**src/rtl/scan_sequencer.sv**
```systemverilog
// Channel-select sequencer for the 2-to-4 decoder: walks the enabled channels in
// ascending cyclic order, holding each for a latched dwell count.
module scan_sequencer #(
  parameter int DWELL_W = 8
) (
  input  logic               i_clk,
  input  logic               i_rst_n,
  input  logic               i_start,
  input  logic               i_stop,
  input  logic               i_one_shot,
  input  logic [3:0]         i_chan_mask,
  input  logic [DWELL_W-1:0] i_dwell,
  output logic [1:0]         o_sel,
  output logic               o_sel_valid,
  output logic               o_busy,
  output logic               o_wrap,
  output logic               o_done,
  output logic               o_err
);

  localparam logic ST_IDLE  = 1'b0;
  localparam logic ST_DWELL = 1'b1;

  logic               r_state;
  logic [3:0]         r_mask;
  logic [DWELL_W-1:0] r_dwell;
  logic               r_one_shot;
  logic [DWELL_W-1:0] r_cnt;
  logic [1:0]         r_sel;
  logic               r_sel_valid;
  logic               r_busy;
  logic               r_wrap;
  logic               r_done;
  logic               r_err;

  logic [1:0]         w_next;
  logic               w_wraps;
  logic [DWELL_W-1:0] w_dwell_eff;

  function automatic logic [1:0] f_lowest(input logic [3:0] m);
    if (m[0])      f_lowest = 2'd0;
    else if (m[1]) f_lowest = 2'd1;
    else if (m[2]) f_lowest = 2'd2;
    else           f_lowest = 2'd3;
  endfunction

  // Descending search leaves the lowest enabled channel above sel; none found means wrap.
  always_comb begin
    w_next  = f_lowest(r_mask);
    w_wraps = 1'b1;
    for (int i = 3; i >= 0; i--) begin
      if (r_mask[i] && (i > int'(r_sel))) begin
        w_next  = i[1:0];
        w_wraps = 1'b0;
      end
    end
  end

  assign w_dwell_eff = (i_dwell == '0) ? DWELL_W'(1) : i_dwell;

  always_ff @(posedge i_clk or negedge i_rst_n) begin
    if (!i_rst_n) begin
      r_state     <= ST_IDLE;
      r_mask      <= '0;
      r_dwell     <= DWELL_W'(1);
      r_one_shot  <= 1'b0;
      r_cnt       <= '0;
      r_sel       <= 2'b00;
      r_sel_valid <= 1'b0;
      r_busy      <= 1'b0;
      r_wrap      <= 1'b0;
      r_done      <= 1'b0;
      r_err       <= 1'b0;
    end else begin
      r_wrap <= 1'b0;
      r_done <= 1'b0;
      r_err  <= 1'b0;
      case (r_state)
        ST_IDLE: begin
          if (!i_stop && i_start) begin
            if (i_chan_mask != 4'b0000) begin
              r_mask      <= i_chan_mask;
              r_dwell     <= w_dwell_eff;
              r_one_shot  <= i_one_shot;
              r_sel       <= f_lowest(i_chan_mask);
              r_cnt       <= w_dwell_eff - DWELL_W'(1);
              r_sel_valid <= 1'b1;
              r_busy      <= 1'b1;
              r_state     <= ST_DWELL;
            end else begin
              r_err <= 1'b1;
            end
          end
        end
        default: begin
          if (i_stop) begin
            r_state     <= ST_IDLE;
            r_sel_valid <= 1'b0;
            r_busy      <= 1'b0;
          end else if (r_cnt != '0) begin
            r_cnt <= r_cnt - DWELL_W'(1);
          end else if (w_wraps && r_one_shot) begin
            r_state     <= ST_IDLE;
            r_sel_valid <= 1'b0;
            r_busy      <= 1'b0;
            r_done      <= 1'b1;
          end else begin
            r_sel  <= w_next;
            r_cnt  <= r_dwell - DWELL_W'(1);
            r_wrap <= w_wraps;
          end
        end
      endcase
    end
  end

  assign o_sel       = r_sel;
  assign o_sel_valid = r_sel_valid;
  assign o_busy      = r_busy;
  assign o_wrap      = r_wrap;
  assign o_done      = r_done;
  assign o_err       = r_err;

endmodule

```
**config.mk**
```make
export PLATFORM = ihp-sg13g2
export DESIGN_NAME = scan_sequencer
export DESIGN_NICKNAME = d
export VERILOG_FILES = /design/src/rtl/scan_sequencer.sv
export SDC_FILE = /design/constraint.sdc
export NUM_CORES = 1
export LEC_CHECK = 0
export ABC_AREA = 1
export BUFFER_PORTS_ARGS = -buffer_cell sg13g2_buf_2
export CAP_MARGIN = 20
export CELL_PAD_IN_SITES_DETAIL_PLACEMENT = 0
export CELL_PAD_IN_SITES_GLOBAL_PLACEMENT = 1
export CORE_MARGIN = 24
export CORE_UTILIZATION = 47
export DETAILED_ROUTE_END_ITERATION = 10
export PLACE_DENSITY_LB_ADDON = 0.05
export SLEW_MARGIN = 20
export SYNTH_ARGS = -nofsm -noshare
export SYNTH_HDL_FRONTEND = slang
export SYNTH_SLANG_ARGS = --single-unit
```
**constraint.sdc**
```tcl
create_clock -name i_clk -period 3 [get_ports i_clk]
set_input_delay 0.15 -clock i_clk [delete_from_list [all_inputs] [get_ports i_clk]]
set_output_delay 0.15 -clock i_clk [all_outputs]
set_load 0.01 [all_outputs]
```
# == Word-level counts from Yosys, hierarchy flattened ==
# Index checks and enable logic that the tools add are counted.
# totals
ff_bits,28
input_bits,17
out_inout_bits,7
elab_cells,86
# op_classes
add_sub_neg,3
order_cmp,3
eq_ne,6
mux,48
bitwise_logic,1
reduce_logical,15
# op_table
operator,n
8-bit 2-to-1 mux,7
1-bit 2-to-1 mux,28
2-bit 2-to-1 mux,13
8-bit by 1-bit subtractor with 8-bit output (second input constant),3
8-bit zero test,1
4-bit AND reduction,2
8-bit nonzero test,1
2-bit != test (second input constant),3
3-bit != test (second input constant),2
1-bit logical AND,5
5-bit AND reduction,1
2-bit greater-than comparator (first input constant),2
2-bit nonzero test,2
4-bit nonzero test,1
3-bit by 2-bit != test with 1-bit output (second input constant),1
3-bit AND reduction,1
1-bit by 2-bit greater-than comparator with 1-bit output (first input constant),1
1-bit zero test,1
1-bit inverter,1

# == Logic depth before layout (Yosys ltp) ==
# Gate-level depths: netlist of run 1.
# depth
ltp_word,10
ltp_mapped,12
ltp_nobuf,12

# == Least setup slack after synthesis of run 1 ==
# Ideal clock, no wire load.
# synth_path
path_kind,register to register
start,register r_state
end,register r_cnt[6]
setup_time_ps,121
t_arrival_ps,1104
t_required_ps,2879
setup_slack_ps,1775
stages_incl_launch_ff,11
path_buffers,1
synth_period_minus_slack_ps,1225
cell_sequence,dfrbpq_1 inv_1 buf_4 nor2_1 nand2_1 nand2_1 nand3_1 nor3_2 nand3_1 nor2b_2 a21oi_2
# synth_via
elab_chain_len,2
word_cells_on_any_way,6
cone_classes,eq/ne (2); mux (1); reduce/logical (3)
# synth_lines
item,line_no,source
"start, declared",24,logic r_state;
"start signal, assigned",63,r_state <= ST_IDLE;
"start signal, assigned",89,r_state <= ST_DWELL;
"start signal, assigned",97,r_state <= ST_IDLE;
3-bit != test (no line) (tied with other cells),-,
4-bit AND reduction (no line),-,
"end signal, assigned",86,r_cnt <= w_dwell_eff - DWELL_W'(1);
"end signal, assigned",101,r_cnt <= r_cnt - DWELL_W'(1);
"end signal, assigned",109,r_cnt <= r_dwell - DWELL_W'(1);
"end, declared",28,logic [DWELL_W-1:0] r_cnt;
# Several ways; a longest one is shown, not always the timed one.
# A chain may end at the register's enable or synchronous reset.

# == Worst setup path in the final report of run 1 ==
# Same ends and word-level chain as after synthesis.

==> metrics.csv, run 1 <==
metric;value;unit
p_per_area;301;mW/mm^2
gr-usage-metal4;0;%
dp_hpwl;4.13;mm
synthCells;193;
placedCellCount;220;
cts_root_buf;buf_4;
grt_usage;4.70;%
port_buffers;23;
rsz0062_at_grt;false;
clockBufferDepth;2;
layout_common_cells;inv_1 (28), dfrbpq_1 (28), nand2_1 (26), nor2_1 (26), buf_2 (23);
holdBufCountCts;0;
drtPass1Iterations;4;
vias;1291;
drive_above_1_share;17.3;%
setup_violations;0;
ys_ff_latch;28;
busiest_layer;Metal2;
fmax;632;MHz
maxSlewViolCount;0;
remaining_drc_errors;0;
cp-start-kind;register;
synth_area_leader_cell;dfrbpq_1;
status;completed;
syn_avg_cell_area;14.3;sq um
drv_cap;0;
worstHoldPathType;in2reg;
clock_sinks;28;
clock_skew;2.51;ps
vdd_drop_max;0.00225;V
htree_levels;2;
period_share;52.7;%
wirelength;5.07;mm
arrival;1660;ps
path_clk_slew;50;ps
grt_pass1_wl;8.11;mm
grt_max_degree;9;
die_h;125;um
antenna_found_initial;0;
final_antenna_net_count;0;
pin_count;24;
hold_viol;0;
crit_type;reg2reg;
tns;0;ps
synth_area_leaders;dfrbpq_1 (50%), o21ai_1 (6.9%), nand2_1 (6.8%);
final_cell_count_no_fill;225;
synth_cell_types;25;
synth_top_area_share;49.6;%
p_total;0.919;mW
dieArea;0.0156;sq mm
slew_headroom;88.4;%
tightest_slew;291;ps
synthesis.area;0.00277;sq mm
n_fill_cell;333;
metal3_usage;8.45;%
dp_slack;1460;ps
avgRoutedWirePerCell;22.6;um
insertedDiodeCount;0;
nets;244;
start_util;50.5;%
cts_tree;done;
rows;19;
viasPerCell;5.74;
grtUsagemetal2;10.5;%
grt_pass1_vias;1345;
numCtsBuffers;5;
worstPathRequired;3080;ps
synth_nets;210;
period_needed;1580;ps
holdWs;125;ps
synth_warnings;1;
ys_seq_area_share;49.6;%
dieWidth;125;um
leakagePower;160;nW
cts_resized;0;
nWellTaps;0;
path_max_fanout;8;
place_congestion;0.501;
clock_latency;190;ps
areaGrowthSynthToFinish;10.4;%
core;0.00548;sq mm
cts_setup_buffers;0;
setup_slack;1420;ps
grt-ovfl-total;0;
cp-end-kind;register;
drv_fanout;0;
drt_iter0_markers;37;
## kinds of logic after synthesis
family	Yosys count	share of synthesized area, %
simple gates	84	25.3
compound gates	43	15.0
buf+inv	34	7.87
flops	28	49.6
xor+xnor	3	1.57
mux	1	0.656
## per-stage QoR
step	utilization, %	cell area, sq um
after floorplan	-	2770
after global placement	54.4	2980
after detailed placement	54.4	2980
after CTS	55.7	3060
after global routing	55.7	3060
final	55.7	3060
## registers in the layout (all words and copies together) (netlist names)
signal and cells:
o_done 1, r_state 1, r_cnt 8, r_dwell 8
r_mask 4, o_err 1, o_sel 2, o_busy 1
o_wrap 1, r_one_shot 1
## routing by layer
metal   part of all wire (%)  vias to the layer above  routed length (um)
Metal5                     0                        -                   0
Metal1                     -                      710                   -
Metal2                    50                      571                2510
Metal3                    50                       10                2520
Metal4                  0.73                        0                  37
## path summary, 6_finish.rpt
| path | start | end | slack, ps | cells after the start |
|---|---|---|---|---|
| min in group asynchronous | i_rst_n | r_dwell[1] | 190 | 1 |
| setup reg to reg | r_state | r_cnt[6] | 1420 | 9 |
| hold reg to reg | r_one_shot | o_wrap | 280 | 1 |
| hold / removal | i_chan_mask[0] | r_mask[0] | 120 | 3 |
| setup / recovery | r_state | r_cnt[6] | 1420 | 9 |
| max in group asynchronous | i_rst_n | o_wrap | 2270 | 3 |
## cells in the mapped netlist
| library cell | number |
|---|---|
| mux2_1 | 1 |
| nor2b_2 | 2 |
| dfrbpq_1 | 28 |
| nor3_2 | 1 |
| a21o_1 | 1 |
| nand2_2 | 2 |
| nor4_1 | 2 |
| nor2b_1 | 8 |
| nand2b_1 | 1 |
| buf_1 | 3 |
| nand3_1 | 9 |
| nor2_2 | 4 |
| nor2_1 | 26 |
| inv_1 | 28 |
| a21oi_2 | 2 |
| o21ai_1 | 21 |
| a22oi_1 | 3 |
| nor3_1 | 1 |
| nand2_1 | 26 |
| a221oi_1 | 1 |
| xnor2_1 | 1 |
| buf_4 | 3 |
| xor2_1 | 2 |
| a21oi_1 | 15 |
| nand4_1 | 2 |
## power breakdown
part	internal, mW	switching (mW)	total (mW)
Clock	0.0616	0.0727	0.134
Sequential	0.592	0.0307	0.623
Combinational	0.0640	0.0968	0.161
## critical path, stage by stage (launching register included)
cell and delay [ps]:
dfrbpq_1 180, buf_1 150, buf_1 170, a21oi_1 100, nor2b_2 120, nand3_1 190, nor3_2 220, nand3_1 160
nor2b_2 130, a21oi_2 60
## final cells by class
type	count	area, sq um	share of cell area, %
inverter	28	152	4.99
multi-input combinational	131	1180	38.5
sequential	28	1370	44.9
timing repair buffer	33	281	9.20
clock buffer	5	72.6	2.38
Note: power is estimated with default switching activity, not from simulation.
==> run 2: changes to the inputs <==
CORE_UTILIZATION = 44   (was 47)
clock period = 1.5 ns   (was 3 ns; I/O delays follow)
==> metrics.csv, run 2 (same netlist as run 1, synthesis figures left out) <==
metric;value;unit;change
status;completed;;
wl_metal4;88;um;+140%
clock_latency;200;ps;about the same
tightest_slew;245;ps;-45.2 ps
pin_count;24;;unchanged
hold_viol;0;;unchanged
design_area;0.00314;sq mm;+2.7%
holdPathEnd;o_busy;;
r2r_setup_slack;130;ps;-1290 ps
cts_root_buf;buf_4;;
vdd_drop_max;0.00228;V;+1.5%
areaGrowthSynthToFinish;13.4;%;
tns;0;ps;unchanged
grt_max_degree;9;;unchanged
path_clk_slew;50;ps;about the same
worstHoldPathType;in2reg;;
antenna_found_initial;0;;unchanged
layout_common_cells;inv_1 (28), dfrbpq_1 (28), nand2_1 (26), nor2_1 (26), buf_2 (24);;
worstPathRequired;1580;ps;-1500 ps
placed_cell_area;0.00304;sq mm;+2.0%
dp_slack;90.8;ps;-1370 ps
htree_levels;2;;unchanged
clock_skew;6.54;ps;+4.03 ps
crit_type;reg2reg;;
remaining_drc_errors;0;;unchanged
drv_fanout;0;;unchanged
nWellTaps;0;;unchanged
drive_above_1_share;17.4;%;+0.11 points
dieWidth;127;um;+2.1%
drt_iter0_markers;77;;+110%
leakagePower;191;nW;+19%
setup_violations;0;;unchanged
holdPathStages;2;;-1
n_fill_cell;358;;+7.5%
grt_pass1_wl;8.56;mm;+5.6%
fmax;729;MHz;+15%
ff2ff_path_depth;12;;+3
r2r_start;r_cnt[4];;
rows;20;;+1
min_from;i_stop;;
numCtsBuffers;5;;unchanged
place_congestion;0.531;;+6.2%
p_per_area;592;mW/mm^2;+97%
core;0.00599;sq mm;+9.2%
grt_pass1_vias;1451;;+7.9%
cts_tree;done;;
grt_usage;4.77;%;+0.076 points
clock_sinks;28;;unchanged
wirelength;5.16;mm;+1.7%
period_needed;1370;ps;-209 ps
dieArea;0.0162;sq mm;+4.2%
dp_hpwl;4.23;mm;+2.4%
r2r_end;r_cnt[6];;
rsz0062_at_grt;false;;
insertedDiodeCount;0;;unchanged
arrival;1450;ps;-210 ps
setup_slack;128;ps;-1290 ps
slew_headroom;90.2;%;+1.8 points
maxSlewViolCount;0;;unchanged
cp-start-kind;register;;
dr_wl_metal3;2.38;mm;-5.7%
nets;254;;+4.1%
cp-end-kind;register;;
period_share;91.5;%;+39 points
p_total;1.86;mW;+100%
drt-metal2-wl;2.69;mm;+7.2%
die_h;127;um;+2.1%
drtPass1Iterations;5;;+1
grt-ovfl-total;0;;unchanged
path_max_fanout;5;;-3
vias;1363;;+5.6%
drv_cap;0;;unchanged
start_util;46.2;%;-4.3 points
top_regs;r_cnt (8), r_dwell (8), r_mask (4);;
clockBufferDepth;2;;unchanged
viasPerCell;5.80;;+1.1%
port_buffers;23;;unchanged
final_antenna_net_count;0;;unchanged
avgRoutedWirePerCell;22.0;um;-2.6%
run 2: stage by stage:
step                      util [%]  hold slack [ps]  instances
after CTS                     52.0             30.6        233
after global routing          52.4             39.8        235
after global placement        50.8              248        228
after floorplan                  -              155        193
after detailed placement      50.8              241        228
final                         52.4             39.4        235
run 2: final cells by class:
class | count | area (sq um) | share of cell area, %
inverters | 28 | 152 | 4.86
repair buffers | 43 | 363 | 11.6
multi-input cells | 131 | 1180 | 37.5
flip-flops and latches | 28 | 1370 | 43.7
clock buffers | 5 | 72.6 | 2.31
run 2: routing by layer:
| layer | part of all wire [%] | global-route usage, % | vias to the layer above |
|---|---|---|---|
| Metal2 | 52 | 11.2 | 601 |
| Metal4 | 1.7 | 0 | 0 |
| Metal5 | 0 | 0 | - |
| Metal3 | 46 | 8.17 | 28 |
| Metal1 | - | - | 734 |
run 2: worst max path at each step:
| stage | start | to | cells past startpoint |
|---|---|---|---|
| after floorplan | r_state | r_cnt[6] | 10 |
| after global placement | r_cnt[6] | r_cnt[6] | 11 |
| after detailed placement | r_cnt[6] | r_cnt[6] | 9 |
| after CTS | r_cnt[6] | r_cnt[6] | 9 |
| after global routing | r_state | r_cnt[6] | 9 |
| final | r_cnt[4] | r_cnt[6] | 12 |
run 2: critical path, stage by stage (launching register included):
cell and delay (ps):
dfrbpq_1 230, nor2_2 50, nand2_2 40, nor2_2 50
nand3_1 50, buf_4 110, nor2_1 50, nor2b_2 60
nand3_1 120, nor3_2 190, nand3_1 140, nor2b_2 120
a21oi_2 50
run 2: power breakdown:
group	switching, mW	internal, mW	total, mW
Clock	0.156	0.124	0.279
Sequential	0.0612	1.18	1.25
Combinational	0.198	0.135	0.333
Total	0.415	1.44	1.86
run 2: what timing repair did:
action                     CTS  global route
gates resized for setup      0             0
setup buffers                0             2
setup endpoints to repair    0             8
hold buffers                 0             0
